`config.mk`:
```
export PLATFORM = ihp-sg13g2
export DESIGN_NAME = seg7_readback
export DESIGN_NICKNAME = d
export VERILOG_FILES = /design/src/rtl/seg7_readback.sv
export SDC_FILE = /design/constraint.sdc
export NUM_CORES = 1
export LEC_CHECK = 0
export BUFFER_PORTS_ARGS = -buffer_cell sg13g2_buf_2
export CAP_MARGIN = 20
export CORE_UTILIZATION = 40
export CTS_BUF_LIST = sg13g2_buf_4 sg13g2_buf_8
export DETAILED_ROUTE_END_ITERATION = 16
export GPL_TIMING_DRIVEN = 0
export HOLD_SLACK_MARGIN = 0.15
export PLACE_DENSITY = 0.54
export SYNTH_ARGS = -nofsm -noshare
export SYNTH_HDL_FRONTEND = slang
export SYNTH_SLANG_ARGS = --single-unit
export TNS_END_PERCENT = 10
```
`constraint.sdc`:
```
create_clock -name clk -period 2.42 [get_ports clk]
set_input_delay 0.121 -clock clk [delete_from_list [all_inputs] [get_ports clk]]
set_output_delay 0.121 -clock clk [all_outputs]
set_load 0.01 [all_outputs]
```
`src/rtl/seg7_readback.sv`:
```
// Reconstructs hex digits from a multiplexed active-low 7-segment bus and publishes full-frame snapshots.
// Optional decimal-point capture is enabled with `define SEG7_DP_EN.
module seg7_readback #(
    parameter int NUM_DIG    = 4,
    parameter int STABLE_CYC = 4
) (
    input  logic                   clk,
    input  logic                   rst_n,
    input  logic [6:0]             seg,
`ifdef SEG7_DP_EN
    input  logic                   dp,
    output logic [NUM_DIG-1:0]     frame_dp,
`endif
    input  logic [NUM_DIG-1:0]     an,
    output logic [4*NUM_DIG-1:0]   frame,
    output logic                   frame_rdy,
    input  logic                   frame_ack,
    output logic                   err,
    input  logic                   err_clr
);

    localparam int         IW       = (NUM_DIG > 1) ? $clog2(NUM_DIG) : 1;
    localparam logic [7:0] STABLE_L = 8'(STABLE_CYC);

    typedef enum logic [1:0] {
        ST_WAIT  = 2'd0,
        ST_COUNT = 2'd1,
        ST_QUAL  = 2'd2,
        ST_HOLD  = 2'd3
    } state_t;

    // Returns {valid, value} for an active-high gfedcba on-pattern.
    function automatic logic [4:0] seg_decode(input logic [6:0] on_pat);
        logic [4:0] r;
        case (on_pat)
            7'h3F:   r = {1'b1, 4'h0};
            7'h06:   r = {1'b1, 4'h1};
            7'h5B:   r = {1'b1, 4'h2};
            7'h4F:   r = {1'b1, 4'h3};
            7'h66:   r = {1'b1, 4'h4};
            7'h6D:   r = {1'b1, 4'h5};
            7'h7D:   r = {1'b1, 4'h6};
            7'h07:   r = {1'b1, 4'h7};
            7'h7F:   r = {1'b1, 4'h8};
            7'h6F:   r = {1'b1, 4'h9};
            7'h77:   r = {1'b1, 4'hA};
            7'h7C:   r = {1'b1, 4'hB};
            7'h39:   r = {1'b1, 4'hC};
            7'h5E:   r = {1'b1, 4'hD};
            7'h79:   r = {1'b1, 4'hE};
            7'h71:   r = {1'b1, 4'hF};
            default: r = {1'b0, 4'h0};
        endcase
        return r;
    endfunction

    function automatic logic [IW-1:0] dig_idx(input logic [NUM_DIG-1:0] a);
        logic [IW-1:0] r;
        r = '0;
        for (int i = 0; i < NUM_DIG; i++) begin
            if (a[i]) begin
                r = IW'(i);
            end
        end
        return r;
    endfunction

    logic                 dp_in_s;
`ifdef SEG7_DP_EN
    assign dp_in_s = dp;
    logic [NUM_DIG-1:0]   work_dp_q, work_dp_d;
    logic [NUM_DIG-1:0]   frame_dp_q, frame_dp_d;
    assign frame_dp = frame_dp_q;
`else
    assign dp_in_s = 1'b1;
`endif

    state_t               state_q, state_d;
    logic [NUM_DIG-1:0]   an_s_q, an_s_d;
    logic [6:0]           seg_s_q, seg_s_d;
    logic                 dp_s_q, dp_s_d;
    logic [NUM_DIG-1:0]   cand_an_q, cand_an_d;
    logic [6:0]           cand_seg_q, cand_seg_d;
    logic                 cand_dp_q, cand_dp_d;
    logic [7:0]           cnt_q, cnt_d;
    logic [4*NUM_DIG-1:0] work_q, work_d;
    logic [NUM_DIG-1:0]   seen_q, seen_d;
    logic [4*NUM_DIG-1:0] frame_q, frame_d;
    logic                 frame_rdy_q, frame_rdy_d;
    logic                 err_q, err_d;

    logic                 match_s;
    logic                 qual_err_s;
    logic [NUM_DIG-1:0]   qual_bit_s;
    logic [4:0]           dec_s;
    logic [IW-1:0]        idx_s;
    logic                 publish_s;

    assign frame     = frame_q;
    assign frame_rdy = frame_rdy_q;
    assign err       = err_q;

    // Next-state logic: input sampling, stability FSM, frame publish and error flag.
    always_comb begin
        state_d     = state_q;
        an_s_d      = an;
        seg_s_d     = seg;
        dp_s_d      = dp_in_s;
        cand_an_d   = cand_an_q;
        cand_seg_d  = cand_seg_q;
        cand_dp_d   = cand_dp_q;
        cnt_d       = cnt_q;
        work_d      = work_q;
        frame_d     = frame_q;
        frame_rdy_d = frame_rdy_q;
        qual_err_s  = 1'b0;
        qual_bit_s  = '0;
`ifdef SEG7_DP_EN
        work_dp_d   = work_dp_q;
        frame_dp_d  = frame_dp_q;
`endif
        match_s = (an_s_q == cand_an_q) && (seg_s_q == cand_seg_q) && (dp_s_q == cand_dp_q);
        dec_s   = seg_decode(~cand_seg_q);
        idx_s   = dig_idx(cand_an_q);

        case (state_q)
            ST_WAIT: begin
                cnt_d = 8'd0;
                if ($onehot(an_s_q)) begin
                    cand_an_d  = an_s_q;
                    cand_seg_d = seg_s_q;
                    cand_dp_d  = dp_s_q;
                    if (STABLE_L == 8'd1) begin
                        state_d = ST_QUAL;
                    end else begin
                        cnt_d   = 8'd1;
                        state_d = ST_COUNT;
                    end
                end else begin
                    state_d = ST_WAIT;
                end
            end
            ST_COUNT: begin
                if (match_s) begin
                    cnt_d = cnt_q + 8'd1;
                    if (cnt_q + 8'd1 == STABLE_L) begin
                        state_d = ST_QUAL;
                    end else begin
                        state_d = ST_COUNT;
                    end
                end else if ($onehot(an_s_q)) begin
                    // A new stable-looking candidate restarts the dwell count.
                    cand_an_d  = an_s_q;
                    cand_seg_d = seg_s_q;
                    cand_dp_d  = dp_s_q;
                    cnt_d      = 8'd1;
                end else begin
                    cnt_d   = 8'd0;
                    state_d = ST_WAIT;
                end
            end
            ST_QUAL: begin
                cnt_d   = 8'd0;
                state_d = ST_HOLD;
                if (dec_s[4]) begin
                    work_d[4*idx_s +: 4] = dec_s[3:0];
                    qual_bit_s           = cand_an_q;
`ifdef SEG7_DP_EN
                    work_dp_d[idx_s]     = ~cand_dp_q;
`endif
                end else begin
                    qual_err_s = 1'b1;
                end
            end
            ST_HOLD: begin
                if (match_s) begin
                    state_d = ST_HOLD;
                end else begin
                    state_d = ST_WAIT;
                end
            end
            default: begin
                cnt_d   = 8'd0;
                state_d = ST_WAIT;
            end
        endcase

        // An ack in the same cycle as a pending full frame loads it back-to-back.
        publish_s = (&seen_q) && (!frame_rdy_q || frame_ack);
        if (publish_s) begin
            frame_d     = work_q;
            frame_rdy_d = 1'b1;
            seen_d      = qual_bit_s;
`ifdef SEG7_DP_EN
            frame_dp_d  = work_dp_q;
`endif
        end else if (frame_ack) begin
            frame_rdy_d = 1'b0;
            seen_d      = seen_q | qual_bit_s;
        end else begin
            seen_d      = seen_q | qual_bit_s;
        end

        if (qual_err_s) begin
            err_d = 1'b1;
        end else if (err_clr) begin
            err_d = 1'b0;
        end else begin
            err_d = err_q;
        end
    end

    // State registers with synchronous active-low reset.
    always_ff @(posedge clk) begin
        if (!rst_n) begin
            state_q     <= ST_WAIT;
            an_s_q      <= '0;
            seg_s_q     <= 7'h00;
            dp_s_q      <= 1'b0;
            cand_an_q   <= '0;
            cand_seg_q  <= 7'h00;
            cand_dp_q   <= 1'b0;
            cnt_q       <= 8'd0;
            work_q      <= '0;
            seen_q      <= '0;
            frame_q     <= '0;
            frame_rdy_q <= 1'b0;
            err_q       <= 1'b0;
`ifdef SEG7_DP_EN
            work_dp_q   <= '0;
            frame_dp_q  <= '0;
`endif
        end else begin
            state_q     <= state_d;
            an_s_q      <= an_s_d;
            seg_s_q     <= seg_s_d;
            dp_s_q      <= dp_s_d;
            cand_an_q   <= cand_an_d;
            cand_seg_q  <= cand_seg_d;
            cand_dp_q   <= cand_dp_d;
            cnt_q       <= cnt_d;
            work_q      <= work_d;
            seen_q      <= seen_d;
            frame_q     <= frame_d;
            frame_rdy_q <= frame_rdy_d;
            err_q       <= err_d;
`ifdef SEG7_DP_EN
            work_dp_q   <= work_dp_d;
            frame_dp_q  <= frame_dp_d;
`endif
        end
    end

endmodule

```
`ihp-sg13g2_excerpts/config.mk`:
```
# From ihp-sg13g2/config.mk (excerpt)
# The design's config.mk overrides what is set with ?=.
export DONT_USE_CELLS += \
sg13g2_lgcp_1 \
sg13g2_sighold \
sg13g2_slgcp_1 \
sg13g2_dfrbp_2
export MIN_ROUTING_LAYER    ?= Metal2
export MAX_ROUTING_LAYER    ?= Metal5
```
`ihp-sg13g2_excerpts/tech.lef`:
```
# From ihp-sg13g2/lef/sg13g2_tech.lef (excerpt)
LAYER Metal1
  TYPE ROUTING ;
  DIRECTION HORIZONTAL ;
  PITCH 0.42 ;
  WIDTH 0.16 ;
END Metal1
LAYER Metal2
  TYPE ROUTING ;
  DIRECTION VERTICAL ;
  PITCH 0.48 ;
  WIDTH 0.20 ;
END Metal2
LAYER Metal3
  TYPE ROUTING ;
  DIRECTION HORIZONTAL ;
  PITCH 0.42 ;
  WIDTH 0.20 ;
END Metal3
LAYER Metal4
  TYPE ROUTING ;
  DIRECTION VERTICAL ;
  PITCH 0.48 ;
  WIDTH 0.20 ;
END Metal4
LAYER Metal5
  TYPE ROUTING ;
  DIRECTION HORIZONTAL ;
  PITCH 0.42 ;
  WIDTH 0.20 ;
END Metal5
# From ihp-sg13g2/lef/sg13g2_stdcell.lef (excerpt)
SITE CoreSite
  CLASS CORE ;
  SIZE 0.48 BY 3.78 ;
END CoreSite
```
`ihp-sg13g2_excerpts/setRC.tcl`:
```
# From ihp-sg13g2/setRC.tcl (excerpt)
# kohm/um and pF/um, for estimates until the routed wires are extracted.
set_layer_rc -layer Metal2 -resistance 2.53519E-03 -capacitance 1.69121E-04
set_layer_rc -layer Metal3 -resistance 1.54329E-03 -capacitance 1.82832E-04
set_layer_rc -layer Metal4 -resistance 6.31424E-04 -capacitance 1.66454E-04
set_layer_rc -layer Metal5 -resistance 6.84051E-04 -capacitance 8.57431E-05
set_wire_rc -signal -resistance 2.07259E-03 -capacitance 1.73072E-04
set_wire_rc -clock -resistance 2.48603E-03 -capacitance 1.44812E-04
```
`ihp-sg13g2_excerpts/cells.lib`:
```
/* Parts of the Liberty data used for synthesis and timing (excerpt, values as in the source). It
   holds, for a selection of cell families, the type with the most total area after synthesis (run
   1). It also covers part of the worst setup path after synthesis (run 1). Some of that path's arcs
   have their delay table, with only the index points near the path's slews and loads. Where several
   tables fit an arc's edges, the slowest sets its delay; tables that set no delay on this path are
   left out. Further tables are examples, with their first few index points only. Everything else is
   left out. */
/* ihp-sg13g2/lib/sg13g2_stdcell_typ_1p20V_25C.lib */
library (sg13g2_stdcell_typ_1p20V_25C) {
  delay_model : table_lookup;
  capacitive_load_unit (1,pf);
  leakage_power_unit : "1pW";
  time_unit : "1ns";
  voltage_unit : "1V";
  nom_temperature : 25;
  nom_voltage : 1.2;
  operating_conditions (sg13g2_stdcell_typ_1p20V_25C) {
    process : 1;
    temperature : 25;
    voltage : 1.2;
  }
  power_lut_template (POWER_7x7ds1) {
    variable_1 : input_transition_time;
    variable_2 : total_output_net_capacitance;
  }
  lu_table_template (TIMING_DELAY_7x7ds1) {
    variable_1 : input_net_transition;
    variable_2 : total_output_net_capacitance;
  }
  power_lut_template (passive_POWER_7x1ds1) {
    variable_1 : input_transition_time;
  }
  cell (sg13g2_a21oi_1) {
    area : 9.072;
    cell_leakage_power : 114.477;
    pin (Y) {
      direction : "output";
      function : "!((A1*A2)+B1)";
    }
    pin (A1) {
      direction : "input";
      capacitance : 0.00301392;
    }
    pin (A2) {
      direction : "input";
      capacitance : 0.00304949;
    }
    pin (B1) {
      direction : "input";
      capacitance : 0.00287829;
    }
  }
  cell (sg13g2_and2_1) {
    area : 9.072;
    cell_leakage_power : 137.61;
    pin (X) {
      direction : "output";
      function : "(A*B)";
    }
    pin (A) {
      direction : "input";
      capacitance : 0.00254256;
    }
    pin (B) {
      direction : "input";
      capacitance : 0.00253612;
    }
  }
  cell (sg13g2_buf_16) {
    area : 45.36;
    pin (X) {
      direction : "output";
      function : "A";
      timing () {
        related_pin : "A";
        timing_sense : positive_unate;
        timing_type : combinational;
        cell_rise (TIMING_DELAY_7x7ds1) {
          index_1 ("0.0186, 0.0966");
          index_2 ("0.001, 0.3744");
          values ( \
            "0.0559696, 0.129942", \
            "0.09361, 0.168776" \
          );
        }
      }
    }
    pin (A) {
      direction : "input";
      capacitance : 0.0170499;
    }
  }
  cell (sg13g2_dfrbpq_1) {
    area : 48.9888;
    cell_leakage_power : 510.516;
    pin (Q) {
      direction : "output";
      function : "IQ";
    }
    pin (CLK) {
      direction : "input";
      capacitance : 0.00276968;
      internal_power () {
        rise_power (passive_POWER_7x1ds1) {
          index_1 ("0.0186, 0.0966");
          values ( \
            "0.0110468, 0.0106605" \
          );
        }
      }
    }
    pin (D) {
      direction : "input";
      capacitance : 0.00141962;
    }
    pin (RESET_B) {
      direction : "input";
      capacitance : 0.00508666;
    }
    ff (IQ,IQN) {
      clear : "RESET_B'";
      clocked_on : "CLK";
      next_state : "D";
    }
  }
  cell (sg13g2_mux2_1) {
    area : 18.144;
    pin (X) {
      direction : "output";
      function : "(!S*A0)+(S*A1)";
      timing () {
        related_pin : "S";
        timing_sense : negative_unate;
        timing_type : combinational;
        when : "(A0 * !A1)";
        cell_fall (TIMING_DELAY_7x7ds1) {
          index_1 ("0.174, 0.3294");
          index_2 ("0.001, 0.0234");
          values ( \
            "0.193266, 0.259153", \
            "0.223782, 0.289763" \
          );
        }
      }
    }
    pin (A0) {
      direction : "input";
      capacitance : 0.00278055;
    }
    pin (A1) {
      direction : "input";
      capacitance : 0.00288461;
    }
    pin (S) {
      direction : "input";
      capacitance : 0.00505031;
    }
  }
  cell (sg13g2_nand2b_1) {
    area : 9.072;
    cell_leakage_power : 128.618;
    pin (Y) {
      direction : "output";
      function : "!(!A_N*B)";
      internal_power () {
        related_pin : "B";
        rise_power (POWER_7x7ds1) {
          index_1 ("0.0186, 0.0966");
          index_2 ("0.001, 0.0234");
          values ( \
            "0.00203708, 0.00218975", \
            "0.00189283, 0.00205823" \
          );
        }
      }
    }
    pin (A_N) {
      direction : "input";
      capacitance : 0.00224218;
    }
    pin (B) {
      direction : "input";
      capacitance : 0.00302537;
    }
  }
  cell (sg13g2_nand3_1) {
    area : 9.072;
    pin (Y) {
      direction : "output";
      function : "!(A*B*C)";
      timing () {
        related_pin : "C";
        timing_sense : negative_unate;
        timing_type : combinational;
        cell_fall (TIMING_DELAY_7x7ds1) {
          index_1 ("0.174, 0.3294, 0.6408");
          index_2 ("0.001, 0.0234, 0.039");
          values ( \
            "0.099889, 0.250183, 0.344842", \
            "0.123249, 0.295429, 0.395541", \
            "0.153729, 0.37037, 0.482429" \
          );
        }
      }
    }
    pin (A) {
      direction : "input";
      capacitance : 0.00287977;
    }
    pin (B) {
      direction : "input";
      capacitance : 0.00300949;
    }
    pin (C) {
      direction : "input";
      capacitance : 0.00297917;
    }
  }
  cell (sg13g2_nor2_2) {
    area : 10.8864;
    pin (Y) {
      direction : "output";
      function : "!(A+B)";
      timing () {
        related_pin : "B";
        timing_sense : negative_unate;
        timing_type : combinational;
        cell_fall (TIMING_DELAY_7x7ds1) {
          index_1 ("0.0186, 0.0966");
          index_2 ("0.001, 0.0234, 0.039");
          values ( \
            "0.0197571, 0.0476104, 0.0650549", \
            "0.0386333, 0.0870498, 0.10944" \
          );
        }
      }
    }
    pin (A) {
      direction : "input";
      capacitance : 0.00580332;
    }
    pin (B) {
      direction : "input";
      capacitance : 0.00560432;
    }
  }
  cell (sg13g2_o21ai_1) {
    area : 9.072;
    cell_leakage_power : 126.64;
    pin (Y) {
      direction : "output";
      function : "!((A1+A2)*B1)";
      timing () {
        related_pin : "A1";
        timing_sense : negative_unate;
        timing_type : combinational;
        cell_rise (TIMING_DELAY_7x7ds1) {
          index_1 ("0.0966, 0.174, 0.3294");
          index_2 ("0.001, 0.0234");
          values ( \
            "0.0953483, 0.256032", \
            "0.113884, 0.283765", \
            "0.14018, 0.334521" \
          );
        }
      }
    }
    pin (A1) {
      direction : "input";
      capacitance : 0.00337155;
    }
    pin (A2) {
      direction : "input";
      capacitance : 0.0033406;
    }
    pin (B1) {
      direction : "input";
      capacitance : 0.00320963;
    }
  }
}
```
## Yosys cells after proc, flatten, opt, wreduce, memory -nomap -nowiden

Index checks and enable logic that the tools add are counted.

- Register bits: 72
- Input bits: 15
- Output and inout bits: 18
- Logic and storage cells: 94

- $add $sub $neg: 5
- Eq/ne operators: 26
- Shift-type cells: 2
- Muxes and demuxes: 33
- Bitwise logic cells: 2
- Reductions and logical operators: 13

Operators with widths:

| operator | number |
|---|---|
| $eq 7x7->1 const B | 12 |
| $pmux 5 s16 | 1 |
| $neg 4->34 | 1 |
| $shift 4x34->16 const A | 1 |
| $shiftx 4x34->16 | 1 |
| $pmux 8 s3 | 1 |
| $mux 4 | 5 |
| $bwmux 16 | 1 |
| $eq 7x3->1 const B | 2 |
| $eq 7x6->1 const B | 2 |
| $mux 7 | 2 |
| $pmux 7 s2 | 1 |
| $mux 1 | 12 |
| $mux 2 | 6 |
| $add 8x1->8 const B | 1 |
| $eq 8x3->1 const B | 1 |
| $mux 8 | 1 |
| $pmux 2 s4 | 1 |
| $pmux 4 s2 | 1 |
| $eq 7x7->1 | 1 |
| $not 7->7 | 1 |
| $reduce_bool 2->1 | 3 |
| $add 1x1->2 | 2 |
| $eq 2x2->1 const B | 2 |
| other kinds (16) | 19 |

## Logic depth before layout (Yosys ltp)

Gate-level depths: netlist (run 1).

- Word-level depth: 7
- Gate-level depth with buffers: 9
- Mapped depth without buffers: 6

## Worst setup path before layout (run 1)

Ideal clock, no wire load.

- Path type: reg2reg
- From: register cand_seg_q[5]
- To: register work_q[2]
- Setup time: 122 ps
- Arrival time: 1227 ps
- Data required time: 2298 ps
- Path slack: 1071 ps
- Stages on the path, launching flop included: 8
- Path buffers: 1
- Path through: dfrbpq_1 -> buf_16 -> or2_2 -> nor2_2 -> a221oi_1 -> nand3_1 -> o21ai_1 -> mux2_1

- Cells in the longest elaborated chain, start to end: 5

RTL lines:

| item | RTL line | RTL |
|---|---|---|
| start, declared | 83 | `logic [6:0] cand_seg_q, cand_seg_d;` |
| start signal, assigned | 239 | `cand_seg_q <= cand_seg_d;` |
| $not 7->7 (*) | 123 | `dec_s = seg_decode(~cand_seg_q);` |
| $eq 7x7->1 (tied with other cells) | 35 | `case (on_pat)` |
| $pmux 5 s16 (*) | 35 |  |
| $shiftx 4x34->16 | 166 | `work_d[4*idx_s +: 4] = dec_s[3:0];` |
| $bwmux 16 | 166 |  |
| end signal, assigned | 242 | `work_q <= work_d;` |
| end, declared | 86 | `logic [4*NUM_DIG-1:0] work_q, work_d;` |

Every way passes the cells marked *; elsewhere a longest branch is shown, timed or not.
A chain may end at the register's enable or synchronous reset.

## Final worst setup path (run 1)

- From: register cand_seg_q[5]
- To: register cand_seg_q[1]

- Cells in the longest elaborated chain, start to end: 5

RTL lines:

| item | RTL line | RTL |
|---|---|---|
| $eq 7x7->1 | 122 | `match_s = (an_s_q == cand_an_q) && (seg_s_q == cand_seg_q) && (dp_s_q == cand_dp_q);` |
| $logic_and 1x1->1 (2 in a row) | 122 |  |
| $ne 2x2->1 (no source line) | - |  |
| $reduce_and 2->1 (no source line) | - |  |

Every way passes these cells.

## The excerpt's cells in the synthesized netlist (run 1)

Cells by type:

| cell | number | area of all instances (um2) |
|---|---|---|
| dfrbpq_1 | 72 | 3527.2 |
| nand2b_1 | 47 | 426.4 |
| a21oi_1 | 41 | 372.0 |
| and2_1 | 32 | 290.3 |
| o21ai_1 | 26 | 235.9 |
| mux2_1 | 10 | 181.4 |
| nand3_1 | 13 | 117.9 |
| buf_16 | 1 | 45.4 |
| nor2_2 | 1 | 10.9 |
| types not in the excerpt (24) | 167 | 1650.9 |
| total | 410 | 6858.2 |

## Cell delays on the worst setup path before layout (run 1)

Ideal clock, no wire load.

- Path type: reg2reg
- Clock arrival at the launching flip-flop: 0.0000 ns

Arcs:

| cell | pins | edge in and out | slew at the input (ns) | fanout | load (pF) | arc delay (ns) |
|---|---|---|---|---|---|---|
| dfrbpq_1 | CLK->Q | rise->rise | 0.0000 | 1 | 0.0173 | 0.1948 |
| buf_16 | A->X | rise->rise | 0.0798 | 10 | 0.0335 | 0.0920 |
| or2_2 | A->X | rise->rise | 0.0251 | 4 | 0.0138 | 0.0901 |
| nor2_2 | B->Y | rise->fall | 0.0420 | 5 | 0.0147 | 0.0462 |
| a221oi_1 | A1->Y | fall->rise | 0.0359 | 3 | 0.0090 | 0.1847 |
| nand3_1 | C->Y | rise->fall | 0.1804 | 4 | 0.0131 | 0.1826 |
| o21ai_1 | A1->Y | fall->rise | 0.1439 | 4 | 0.0181 | 0.2339 |
| mux2_1 | S->X | rise->fall | 0.2167 | 1 | 0.0014 | 0.2029 |

- Arrival time: 1.2274 ns
- Data required time: 2.2983 ns
- Path slack: 1.0709 ns

==> results of run 1 <==
-- logic make-up (layout without fill, tap and decap cells) --
| group | after synthesis | after routing | synth area share [%] |
|---|---|---|---|
| multiplexers | 10 | 10 | 2.65 |
| buffers and inverters | 34 | 127 | 5.64 |
| AO/OA/AOI/OAI | 82 | 82 | 11.6 |
| flip-flops | 72 | 72 | 51.4 |
| other | 1 | 72 | 0.106 |
| AND/OR/NAND/NOR | 196 | 196 | 25.5 |
| XOR/XNOR | 15 | 15 | 3.17 |
-- layout make-up --
| type | count | area, um2 |
|---|---|---|
| Clock inverter | 8 | 43.5 |
| Buffer | 25 | 337 |
| Fill cell | 1005 | 8290 |
| Multi-Input combinational cell | 303 | 2940 |
| Timing Repair Buffer | 68 | 679 |
| Tie cell | 72 | 523 |
| Clock buffer | 17 | 392 |
| Sequential cell | 72 | 3530 |
| Inverter | 9 | 49.0 |
-- where the power goes --
group | internal, uW | total, uW | switching (uW)
clock network | 507 | 837 | 329
logic | 89.1 | 189 | 100
registers | 1640 | 1650 | 16.8
-- state kept, by name (all words and copies together), names as in the netlist --
signal / cells
err: 1
cnt_q: 8
seen_q: 4
work_q: 16
frame_rdy: 1
frame: 16
cand_dp_q: 1
cand_an_q: 4
dp_s_q: 1
an_s_q: 4
seg_s_q: 7
state_q: 2
cand_seg_q: 7
-- how the worst max path moves through the flow --
stage	slack [ps]	endpoint	startpoint
2_1_floorplan	1070	work_q[2]$_SDFFE_PN0P_	cand_seg_q[5]$_SDFFE_PN0P_
3_3_place_gp	840	work_q[0]$_SDFFE_PN0P_	cand_seg_q[2]$_SDFFE_PN0P_
5_1_grt	390	cand_seg_q[1]$_SDFFE_PN0P_	cand_seg_q[5]$_SDFFE_PN0P_
4_1_cts	530	cand_seg_q[1]$_SDFFE_PN0P_	cand_seg_q[5]$_SDFFE_PN0P_
6_report	520	cand_seg_q[1]$_SDFFE_PN0P_	cand_seg_q[5]$_SDFFE_PN0P_
3_5_place_dp	560	cand_seg_q[1]$_SDFFE_PN0P_	cand_seg_q[5]$_SDFFE_PN0P_
-- per-layer routing --
| metal | global-route usage [%] | up-vias |
|---|---|---|
| Metal2 | 16.8 | 1365 |
| Metal5 | 0 | - |
| Metal4 | 0.0329 | 3 |
| Metal1 | - | 1695 |
| Metal3 | 9.59 | 54 |
-- worst register-to-register path: stages (launching register included) --
cell and delay, ps:
sg13g2_dfrbpq_1 210, sg13g2_buf_16 90, sg13g2_buf_1 170, sg13g2_xor2_1 160, sg13g2_nor4_1 250, sg13g2_and3_1 220, sg13g2_a221oi_1 100, sg13g2_buf_2 120
sg13g2_buf_2 90, sg13g2_buf_1 140, sg13g2_nand2b_1 110, sg13g2_a21oi_1 90
-- per-stage QoR --
step                      utilization, %  hold WS (ps)
final                               50.6           267
after global routing                50.6           233
after CTS                           50.6           249
after detailed placement            46.6           221
after global placement              45.7           218
after floorplan                        -           153
-- cells in the final DEF (no fill, tap or decap), types with 2 or more instances in the layout --
master	instances
sg13g2_dfrbpq_1	72
sg13g2_tiehi	72
sg13g2_nand2b_1	47
sg13g2_nand2_1	47
sg13g2_a21oi_1	41
sg13g2_buf_1	35
sg13g2_buf_2	35
sg13g2_and2_1	32
sg13g2_o21ai_1	26
sg13g2_buf_8	22
sg13g2_inv_1	17
sg13g2_nor2_1	15
sg13g2_xor2_1	14
sg13g2_dlygate4sd3_1	14
sg13g2_nand3_1	13
sg13g2_mux2_1	10
sg13g2_nor4_1	9
sg13g2_nor2b_1	8
sg13g2_nor3_1	7
sg13g2_and3_1	6
sg13g2_a21o_1	6
sg13g2_a22oi_1	6
sg13g2_nand4_1	4
sg13g2_a221oi_1	3
sg13g2_or4_1	2
sg13g2_buf_4	2
sg13g2_or3_2	2
==> summary by stage, run 1 <==
Power
The overall power is 2680 uW. The static leakage is 0.554 uW. Power spread over the standard cell area amounts to 316 mW/mm2. Across the VDD grid, the largest voltage drop is 4330 uV.

Routing
The Metal2 wire length is around 6800 um. Detailed routing placed a total of roughly 300 um of wire on Metal4. The residual antenna-violating net count after detailed routing is 0. In this run, the number of DRC markers left after iteration 0 of detailed routing was ~130. The routed layout has 3117 vias.

The count of TritonRoute iterations in the first routing pass is 4. The aggregate routed wire length is 12300 um. After detailed routing, the number of remaining DRC violations is 0. The routed wirelength normalized by instance count is 21.5 um. The highest routing layer actually used is Metal5. The per-cell via count in the routed design is 5.43.

Summed over all nets, wire length on Metal3 after detailed routing comes to 5210 um.

CTS
The number of CTS-inserted buffers is 17. The CTS tree is done. The root buffer cell is sg13g2_buf_4. Clock latency on the worst-skew pair, taken at its later pin, is around 330 ps. The count of instances resized after the clock tree is built is 0. The clock passes through at most 2 buffers. Counting every sink on the clock net gives just over 70. Clock-pin slew was measured on the worst setup and hold paths at ~30 ps. The number of post-CTS setup repair buffers is 0. In this run, post-CTS hold repair placed 14 buffers. CTS built an H-tree with a depth of 4.

Setup path
The sort of element at the start of the critical path is a register. The slowest stage of the critical path belongs to the cell sg13g2_nor4_1. For flop-to-flop paths, the worst setup slack is 520 ps. The largest delay contributor family on the critical path is buffers and inverters. The class of the most critical setup path is register to register.

The number of cells on the worst reg-to-reg path is 11. STA classifies the critical path endpoint as a register. The worst reg2reg path endpoint is cand_seg_q[1]$_SDFFE_PN0P_. STA puts the critical path data required time at 2610 ps. The sum of buffers and inverters on the critical path is 5. The reg-to-reg critical path startpoint is cand_seg_q[5]$_SDFFE_PN0P_. In this run the number of cells on the critical path is 11. In this design, the stage delay of the slowest critical-path cell is 250 ps. In this run the worst path has a maximum fanout of 8. Data on the critical path arrives at its endpoint at ~2100 ps. Walking the worst path, the cells encountered are buf_16, buf_1, xor2_1, nor4_1, and3_1, a221oi_1, buf_2, buf_2, buf_1, nand2b_1, a21oi_1.

Global routing
The first global-routing pass estimated 20100 um of wire. Entering global routing, the biggest net connects 17 pins. The number of global-route vias before repair came to about 3300. The number of antenna violations at the first check in global routing is 0.

In the global route stage, overall resource usage came out at 6.38%. The global-route congestion overflow total is 0.

Outcome
The checks that failed: max-fanout violations. The flow ran to the end, but the final reports show violations.

Die
The die covers between 0.02 and 0.03 mm2. The core box area is 0.0168 mm2. The starting density of the core is 40.9%. The number of well taps is 0. The floorplan step set the die width to 166 um. During I/O placement, the number of pins put on the boundary was 33. The die outline height is 166 um.

The site row count is 34.

STA
The worst slew slack as a fraction of its limit is 87.5%. The slew at the pin closest to its max-slew limit is around 310 ps. The share of the clock period used by the worst path after layout is 78.4%. The post-route worst setup slack is 522 ps. The clock period minus final worst setup slack is 1900 ps. In the final timing run, aggregate negative setup slack is 0 ps. Setup repair after global routing left no endpoint under its margin. Setup violations remaining at the end of the flow were counted as 0.

The hold violation count in the final report is 0. The max-fanout violation count was 1. On the final layout, the worst clock skew is 6.81 ps. The final-report max-slew violation count came to 0.

Derived from the worst setup path, the maximum achievable clock frequency is 527 MHz.

Final layout
In the final layout, the share of cells above drive strength 1 is 11.3%. Compared with the post-synthesis result, the final layout area differs by 23.8%. The antenna diode count is 0. The finished layout cell area is between 0.008 and 0.009 mm2.

For this run, the post-layout net count is 583. The final instance count without filler cells is 574.

Synth
The distinct cell type count of the synthesized netlist is 33. The most common cell in the synthesized netlist is sg13g2_dfrbpq_1. Synthesis inferred 72 register bits.

Ranked by total cell area, the synthesized netlist is headed by sg13g2_dfrbpq_1 (51%), sg13g2_nand2b_1 (6.2%), sg13g2_a21oi_1 (5.4%), sg13g2_nand2_1 (5.0%), sg13g2_and2_1 (4.2%). The top cell type by total area after synthesis is sg13g2_dfrbpq_1. The cell area that synthesis handed to floorplanning was 0.00686 mm2. The fraction of post-synthesis cell area in the top cell type by area is 51.4%.

For this run, the number of Yosys warnings is 1. Sequential cells were found to cover roughly half of the synthesized design area. The primary flip-flop cell chosen by synthesis mapping is sg13g2_dfrbpq_1. Dividing the synthesized area by the synthesized cell count gives between 15 and 20 um2. After technology mapping, the gate count stands at 410. The commonest cells after synthesis are sg13g2_dfrbpq_1 (72), sg13g2_nand2_1 (47), sg13g2_nand2b_1 (47).

Flow run
The number of maximum-capacitance constraint violations is 0.

Min path
The tightest min-delay check is of the input pin to register type. The worst hold endpoint is dp_s_q$_DFF_P_. Along the worst hold path, the cell count comes to 2.

The startpoint of the lowest-slack hold path is rst_n.

Place
The weighted congestion reported at the end of routability-driven placement is roughly 0.47. The worst slack after detailed placement is 561 ps. After detailed placement, the design holds a cell count of 535. The port buffer count is 32.

Once placement finished, the instance area stood at ~0.0078 mm2. Detailed placement ended at an HPWL of approximately 9500 um.
Note: power is estimated with default switching activity, not from simulation.
==> run 2: changes to the inputs <==
--- a/config.mk
+++ b/config.mk
@@ -5,6 +5,7 @@
 export SDC_FILE = /design/constraint.sdc
 export NUM_CORES = 1
 export LEC_CHECK = 0
+export ABC_AREA = 1
 export BUFFER_PORTS_ARGS = -buffer_cell sg13g2_buf_2
 export CAP_MARGIN = 20
 export CORE_UTILIZATION = 40
@@ -12,7 +13,7 @@
 export DETAILED_ROUTE_END_ITERATION = 16
 export GPL_TIMING_DRIVEN = 0
 export HOLD_SLACK_MARGIN = 0.15
-export PLACE_DENSITY = 0.54
+export PLACE_DENSITY = 0.57
 export SYNTH_ARGS = -nofsm -noshare
 export SYNTH_HDL_FRONTEND = slang
 export SYNTH_SLANG_ARGS = --single-unit
==> constraint.sdc (replaced) <==
create_clock -name clk -period 1.6 [get_ports clk]
set_input_delay 0.08 -clock clk [delete_from_list [all_inputs] [get_ports clk]]
set_output_delay 0.08 -clock clk [all_outputs]
set_load 0.01 [all_outputs]
==> summary by stage, run 2 <==
CTS
The CTS tree is done (unchanged). The root buffer cell is sg13g2_buf_4 (unchanged). The number of CTS-inserted buffers is 17 (unchanged). The clock transition at the registers of the reported paths is 30 ps (about the same).

The number of buffers on the longest clock path is 2 (unchanged). The clock insertion delay at the later pin of the skew report is 330 ps (about the same). The number of H-tree branching levels is 4 (unchanged). The clock net sink count is 72 (unchanged).

Final layout
The fill cell total of the finished layout is 969 (was 1005). The library cell used most frequently in the layout, excluding fill and tap cells, is sg13g2_nand2_1. The ratio of cells with drive above 1 in the final layout is 13.7% (was 11.3%). The antenna diode count is 0 (unchanged). The total number of nets in the final design is 631 (was 583). Commonest cells after routing, fill and taps aside: sg13g2_nand2_1 (82), sg13g2_tiehi (72), sg13g2_dfrbpq_1 (66) (was sg13g2_dfrbpq_1 (72), sg13g2_tiehi (72), sg13g2_nand2b_1 (47), sg13g2_nand2_1 (47), sg13g2_a21oi_1 (41)). The relative area change from synthesis to final layout was 25.2% (was 23.8%). The finished layout cell area is 0.00850 mm2 (was 0.00849 mm2).

Outcome
Result of the run: finished with violations (unchanged). Failing checks: max-fanout violations (unchanged).

Global routing
The total routing resource utilization after global routing is 6.08% (was 6.38%). The number of global-route vias before repair came to 3223 (was 3262). The wire length of the first global-routing pass is 18800 um (was 20100 um). The global-route congestion overflow total came to 0 (unchanged).

The largest net degree at the start of global routing is 17 (unchanged). The number of antenna violations at the first check in global routing is 0 (unchanged).

Setup path
The maximum single-stage delay on the critical path is 230 ps (was 250 ps). The number of cells on the critical path is 10 (was 11). The depth of the worst register-to-register path is 10 (was 11). The library cell contributing the largest single delay on the critical path is sg13g2_nand4_1 (was sg13g2_nor4_1).

The capturing element type of the critical path is a register (unchanged). The critical path arrival is 1690 ps (was 2090 ps). The class of the most critical setup path was register to register (unchanged). The slack of the worst reg-to-reg path is 110 ps (was 520 ps). The end of the critical path is cnt_q[7]$_SDFFE_PN0P_ (was cand_seg_q[1]$_SDFFE_PN0P_). The critical path required time came to 1800 ps (was 2610 ps). The sort of element at the start of the critical path was a register (unchanged). The sum of buffers and inverters on the critical path is 3 (was 5).

Ordered list of cells on the worst path: buf_8, buf_2, xnor2_1, nand2_1, nor3_2, nand4_1, nor2_2, buf_1, nand2_1, a21oi_1 (was buf_16, buf_1, xor2_1, nor4_1, and3_1, a221oi_1, buf_2, buf_2, buf_1, nand2b_1, a21oi_1). The reg-to-reg critical path startpoint is cand_an_q[3]$_SDFFE_PN0P_ (was cand_seg_q[5]$_SDFFE_PN0P_). Among the stages of the critical path, the cell type that occurs most often is sg13g2_nand2_1.

The worst-path maximum fanout is 8 (unchanged). The beginning of the critical path is cand_an_q[3]$_SDFFE_PN0P_ (was cand_seg_q[5]$_SDFFE_PN0P_). The largest delay contributor family on the critical path is simple AND/OR/NAND/NOR gates (was buffers and inverters). The worst reg2reg path endpoint is cnt_q[7]$_SDFFE_PN0P_ (was cand_seg_q[1]$_SDFFE_PN0P_).

Routing
The per-cell via count in the routed design is 5.11 (was 5.43). The highest routing layer actually used is Metal4 (was Metal5). The total via count after detailed routing is 3176 (was 3117). The iteration-0 DRC count of the detailed router is 195 (was 128). The Metal2 wire length was 6380 um (was 6800 um). The routed wire length on Metal3 was 4580 um (was 5210 um). The routed wirelength normalized by instance count is 18.2 um (was 21.5 um).

The aggregate routed wire length is 11300 um (was 12300 um). The Metal4 wirelength from detailed routing came to 374 um (was 303 um). The residual antenna-violating net count after detailed routing is 0 (unchanged). The count of TritonRoute iterations in the first routing pass is 4 (unchanged). The DRC violation count after routing is 0 (unchanged).

Min path
The class of the tightest hold or removal check was input pin to register (unchanged).

Die
The number of well taps was 0 (unchanged). The site row count is 34 (unchanged). The full die area came to 0.0273 mm2 (was 0.0275 mm2).

The core box area is 0.0167 mm2 (was 0.0168 mm2). The die outline height is 165 um (was 166 um). The horizontal extent of the die is 165 um (was 166 um). The count of pins on the block boundary is 33 (unchanged).

The starting density of the core is 40.7% (was 40.9%).

Synth
The primary flip-flop cell chosen by synthesis mapping is sg13g2_dfrbpq_1 (unchanged). Cell types occupying the most area after synthesis: sg13g2_dfrbpq_1 (52%), sg13g2_nand2_1 (8.9%), sg13g2_nor2b_1 (4.9%), sg13g2_a21oi_1 (4.3%), sg13g2_o21ai_1 (4.3%) (was sg13g2_dfrbpq_1 (51%), sg13g2_nand2b_1 (6.2%), sg13g2_a21oi_1 (5.4%), sg13g2_nand2_1 (5.0%), sg13g2_and2_1 (4.2%)). The total of flip-flops plus latches after synthesis is 72 (unchanged). The distinct cell type count of the synthesized netlist is 26 (was 33).

The fraction of post-synthesis cell area in the top cell type by area is 52.0% (was 51.4%). The most repeated cell in the gate-level netlist after synthesis was sg13g2_nand2_1 (was sg13g2_dfrbpq_1). The count of warnings emitted by yosys is 1 (unchanged). The share of synthesized area occupied by flip-flops and latches came to 52.0% (was 51.4%). The number of cells produced by synthesis is 453 (was 410). The cell area after synthesis is 0.00678 mm2 (was 0.00686 mm2). The average instance area after synthesis is 15.0 um2 (was 16.7 um2).

Commonest cells in the netlist: sg13g2_nand2_1 (83), sg13g2_dfrbpq_1 (72), sg13g2_inv_1 (43) (was sg13g2_dfrbpq_1 (72), sg13g2_nand2_1 (47), sg13g2_nand2b_1 (47)). The top cell type by total area after synthesis is sg13g2_dfrbpq_1 (unchanged).

STA
The worst slew slack as a fraction of its limit is 86.9% (was 87.5%). The slew at the pin closest to its max-slew limit is 328 ps (was 313 ps). The max-fanout violation count is 1 (unchanged). The hold violation count in the final report came to 0 (unchanged). The final-report max-slew violation count came to 0 (unchanged). The clock period minus final worst setup slack is 1490 ps (was 1900 ps). The total setup violations reported at the end of the flow is 0 (unchanged).

The sum of negative setup slack was 0 ps (unchanged). The maximum achievable frequency is 672 MHz (was 527 MHz). The maximum clock skew at final layout is 3.66 ps (was 6.81 ps). The share of the clock period used by the worst path after layout was 93.0% (was 78.4%).

Place
The placed wire-length estimate is 8680 um (was 9460 um). The port buffer count came to 32 (unchanged). The total placed instance area is 0.00773 mm2 (was 0.00782 mm2).

The weighted congestion reported at the end of routability-driven placement is 0.476 (was 0.465).

Power
The worst-case vdd ir drop is 6360 uV (was 4330 uV). The power per cell area is 500 mW/mm2 (was 316 mW/mm2). The static leakage is 0.552 uW (was 0.554 uW).

Flow run
The number of maximum-capacitance constraint violations was 0 (unchanged).
run 2: worst min-delay path by stage:
stage,from,end,cells after the start
after floorplan,rst_n,dp_s_q$_DFF_P_,0
after global placement,rst_n,dp_s_q$_DFF_P_,1
final,rst_n,dp_s_q$_DFF_P_,2
after global routing,rst_n,dp_s_q$_DFF_P_,2
after CTS,rst_n,dp_s_q$_DFF_P_,2
after detailed placement,rst_n,dp_s_q$_DFF_P_,1
run 2: layer usage:
layer   global-route usage, %  up-vias
Metal1                      -     1771
Metal2                   16.3     1344
Metal3                   8.78       61
Metal4                 0.0843        0
Metal5                      0        -
run 2: cells by family after synthesis:
kind of cell / after synthesis / synth area share [%]
DFF: 72 / 52.0
buffers and inverters: 66 / 6.55
xor gates and xnor gates: 18 / 3.85
AOI/OAI and AO/OA: 66 / 8.91
and+or+nand+nor: 230 / 28.6
other: 1 / 0.107
run 2: power breakdown:
part           total, uW  switching [uW]  internal, uW
Combinational        439             255           184
Sequential          2550            43.6          2500
Clock               1260             492           768
Total               4250             791          3450
run 2: layout make-up:
class | instances | area, um2 | share of cell area, %
clock buffer | 17 | 392 | 4.61
tie | 72 | 523 | 6.15
sequential | 72 | 3540 | 41.6
inverter | 47 | 263 | 3.10
timing repair buffer | 73 | 731 | 8.61
clock inverter | 8 | 43.5 | 0.513
multi-input combinational | 314 | 2820 | 33.2
buffer | 19 | 181 | 2.14
run 2: metrics by stage:
stage | power, uW | hold WS (ps) | worst slack [ps] | util (%) | std cells
6_report | 4250 | 214 | 113 | 51.0 | 622
5_1_grt | 4430 | 186 | -15.6 | 51.0 | 622
4_1_cts | 4260 | 200 | 3.34 | 50.6 | 617
3_5_place_dp | 2960 | 182 | -80.9 | 46.4 | 576
3_3_place_gp | 2930 | 177 | 155 | 45.6 | 556
2_1_floorplan | 2850 | 112 | 404 | - | 524
run 2: repair_timing:
item	CTS	global route
endpoints found under the hold margin	21	0
hold buffers	14	0
endpoints found under the setup margin	16	31
pin swaps	2	1
setup buffers	2	5
gates resized for setup	6	9
==> run 3: changes to the inputs <==
==> constraint.sdc (replaced) <==
create_clock -name clk -period 1.6 [get_ports clk]
set_input_delay 0.32 -clock clk [delete_from_list [all_inputs] [get_ports clk]]
set_output_delay 0.32 -clock clk [all_outputs]
set_load 0.01 [all_outputs]
==> summary by stage, run 3 (synthesis gave the netlist of run 2 again) <==
Outcome
Result of the run: finished with violations (unchanged). Failing checks: max-fanout violations (unchanged).

STA
The slew at the pin closest to its max-slew limit is 314 ps (was 328 ps). The maximum achievable frequency was 669 MHz (was 672 MHz). The worst slew slack as a fraction of its limit came to 87.5% (was 86.9%). The max-fanout violation count is 1 (unchanged). The hold violation count in the final report came to 0 (unchanged). The share of the clock period used by the worst path after layout came to 93.4% (was 93.0%).

The maximum clock skew at final layout is 3.98 ps (was 3.66 ps). The final-report max-slew violation count is 0 (unchanged). The sum of negative setup slack is 0 ps (unchanged). The clock period minus final worst setup slack is 1490 ps (about the same). The total setup violations reported at the end of the flow came to 0 (unchanged).

CTS
The clock transition at the registers of the reported paths is 30 ps (about the same). The CTS tree is done (unchanged). The number of H-tree branching levels is 4 (unchanged). The clock net sink count was 72 (unchanged). The clock insertion delay at the later pin of the skew report came to 330 ps (about the same).

The number of buffers on the longest clock path is 2 (unchanged). The number of CTS-inserted buffers is 17 (unchanged). The root buffer cell is sg13g2_buf_4 (unchanged).

Global routing
The total routing resource utilization after global routing is 6.06% (was 6.08%). The wire length of the first global-routing pass is 18700 um (was 18800 um). The number of antenna violations at the first check in global routing is 0 (unchanged). The number of global-route vias before repair is 3210 (was 3223). The global-route congestion overflow total is 0 (unchanged). The largest net degree at the start of global routing is 17 (unchanged).

Final layout
The total area of multi-input combinational cells came to 0.00282 mm2 (unchanged). The relative area change from synthesis to final layout is 24.8% (was 25.2%). Commonest cells after routing, fill and taps aside: sg13g2_nand2_1 (82), sg13g2_tiehi (72), sg13g2_dfrbpq_1 (66) (unchanged). The fill cell total of the finished layout is 969 (unchanged).

The total number of nets in the final design came to 629 (was 631). The most frequent standard cell in the layout excluding fill and tap cells is sg13g2_nand2_1 (unchanged). The antenna diode count is 0 (unchanged). The ratio of cells with drive above 1 in the final layout was 13.9% (was 13.7%).

The finished layout cell area is 0.00846 mm2 (was 0.00850 mm2). The total area of sequential cells came to 0.00354 mm2 (unchanged).

Routing
The DRC violation count after routing was 0 (unchanged). The residual antenna-violating net count after detailed routing was 0 (unchanged). The total via count after detailed routing is 3153 (was 3176). The Metal2 wire length is 6270 um (was 6380 um). The iteration-0 DRC count of the detailed router is 200 (was 195). The aggregate routed wire length was 11200 um (was 11300 um). The Metal4 wirelength from detailed routing came to 421 um (was 374 um).

The per-cell via count in the routed design is 5.09 (was 5.11). The routed wirelength normalized by instance count was 18.1 um (was 18.2 um). The count of TritonRoute iterations in the first routing pass is 4 (unchanged). The routed wire length on Metal3 came to 4550 um (was 4580 um).

Power
The power per cell area was 501 mW/mm2 (was 500 mW/mm2). The net switching power of the design came to 788 uW (was 791 uW). The power share of the clock group is 29.7% (about the same). The sequential group share of total power is 60.0% (about the same). The internal power component is 3450 uW (about the same). The combinational group share of total power was 10.3% (about the same).

The static leakage was 0.553 uW (was 0.552 uW). The worst-case vdd ir drop was 6350 uV (was 6360 uV). The switching part of the total power is 18.6% (about the same). The overall power is 4240 uW (was 4250 uW).

Min path
The class of the tightest hold or removal check was input pin to register (unchanged).

Setup path
The critical path required time is 1800 ps (about the same). The class of the most critical setup path is register to register (unchanged). The worst-path maximum fanout was 8 (unchanged).

The sort of element at the start of the critical path is a register (unchanged). The critical path arrival was 1700 ps (was 1690 ps). The capturing element type of the critical path is a register (unchanged).

Place
The weighted congestion reported at the end of routability-driven placement was 0.476 (unchanged). The port buffer count came to 32 (unchanged). The total placed instance area came to 0.00773 mm2 (unchanged). The placed wire-length estimate is 8680 um (unchanged).

Die
The core box area was 0.0167 mm2 (unchanged). The number of well taps is 0 (unchanged). The die outline height was 165 um (unchanged). The starting density of the core is 40.7% (unchanged). The full die area is 0.0273 mm2 (unchanged). The count of pins on the block boundary came to 33 (unchanged). The horizontal extent of the die came to 165 um (unchanged). The site row count is 34 (unchanged).

Flow run
The number of maximum-capacitance constraint violations is 0 (unchanged).
==> run 3: cell types whose count changed in the layout (fill, tap and decap cells not counted) <==
cell                  change
sg13g2_buf_1              -1
sg13g2_buf_2              +1
sg13g2_dlygate4sd3_1      -2
==> run 3: critical path, cell delays in order (launching register included) <==
cell	delay (ps)
sg13g2_dfrbpq_1	190
sg13g2_buf_8	80
sg13g2_buf_2	130
sg13g2_xnor2_1	110
sg13g2_nand2_1	80
sg13g2_nor3_2	90
sg13g2_nand4_1	240
sg13g2_nor2_2	100
sg13g2_buf_1	190
sg13g2_nand2_1	90
sg13g2_a21oi_1	70
==> run 3: per-layer routing <==
metal	GRT usage, %	up-vias	share of wire [%]
Metal5	0	-	0
Metal3	8.77	57	40
Metal4	0.0843	0	3.7
Metal1	-	1766	-
Metal2	16.2	1330	56
==> run 3: what timing repair did <==
item	CTS	global route
resized for setup	6	10
cloned	0	0
hold buffers	12	0
setup buffers	2	5
endpoints found under the setup margin	16	31
pin swaps	2	1
endpoints found under the hold margin	12	0
==> run 3: layout make-up <==
cell class                      instances  share of cell area, %
Sequential cell                        72                   41.8
Multi-Input combinational cell        314                   33.4
Timing Repair Buffer                   71                   8.27
Tie cell                               72                   6.17
Clock buffer                           17                   4.63
Inverter                               47                   3.11
Buffer                                 19                   2.14
Clock inverter                          8                  0.514
==> run 3: path summary, 6_finish.rpt <==
path,endpoint,cells past startpoint,startpoint,slack (ps)
worst min register to register,frame[2]$_SDFFE_PN0P_,2,frame[2]$_SDFFE_PN0P_,280
worst min-delay path,err$_SDFFE_PN0P_,3,err_clr,190
worst max-delay path,cnt_q[7]$_SDFFE_PN0P_,10,cand_an_q[3]$_SDFFE_PN0P_,110
worst max register to register,cnt_q[7]$_SDFFE_PN0P_,10,cand_an_q[3]$_SDFFE_PN0P_,110
==> run 3: power groups by stage <==
stage | Clock (uW) | Combinational, uW | Sequential, uW
2_1_floorplan | 0 | 293 | 2550
3_3_place_gp | 0 | 366 | 2560
3_5_place_dp | 0 | 391 | 2570
4_1_cts | 1300 | 412 | 2540
5_1_grt | 1390 | 488 | 2550
6_report | 1260 | 436 | 2550
==> run 3: stage by stage <==
stage	hold slack (ps)	setup WS [ps]	std cells	util, %
final	193	105	620	50.8
after global routing	169	-15.6	620	50.8
after CTS	181	3.34	615	50.4
after detailed placement	277	-80.9	576	46.4
after global placement	275	155	556	45.6
after floorplan	276	404	524	-
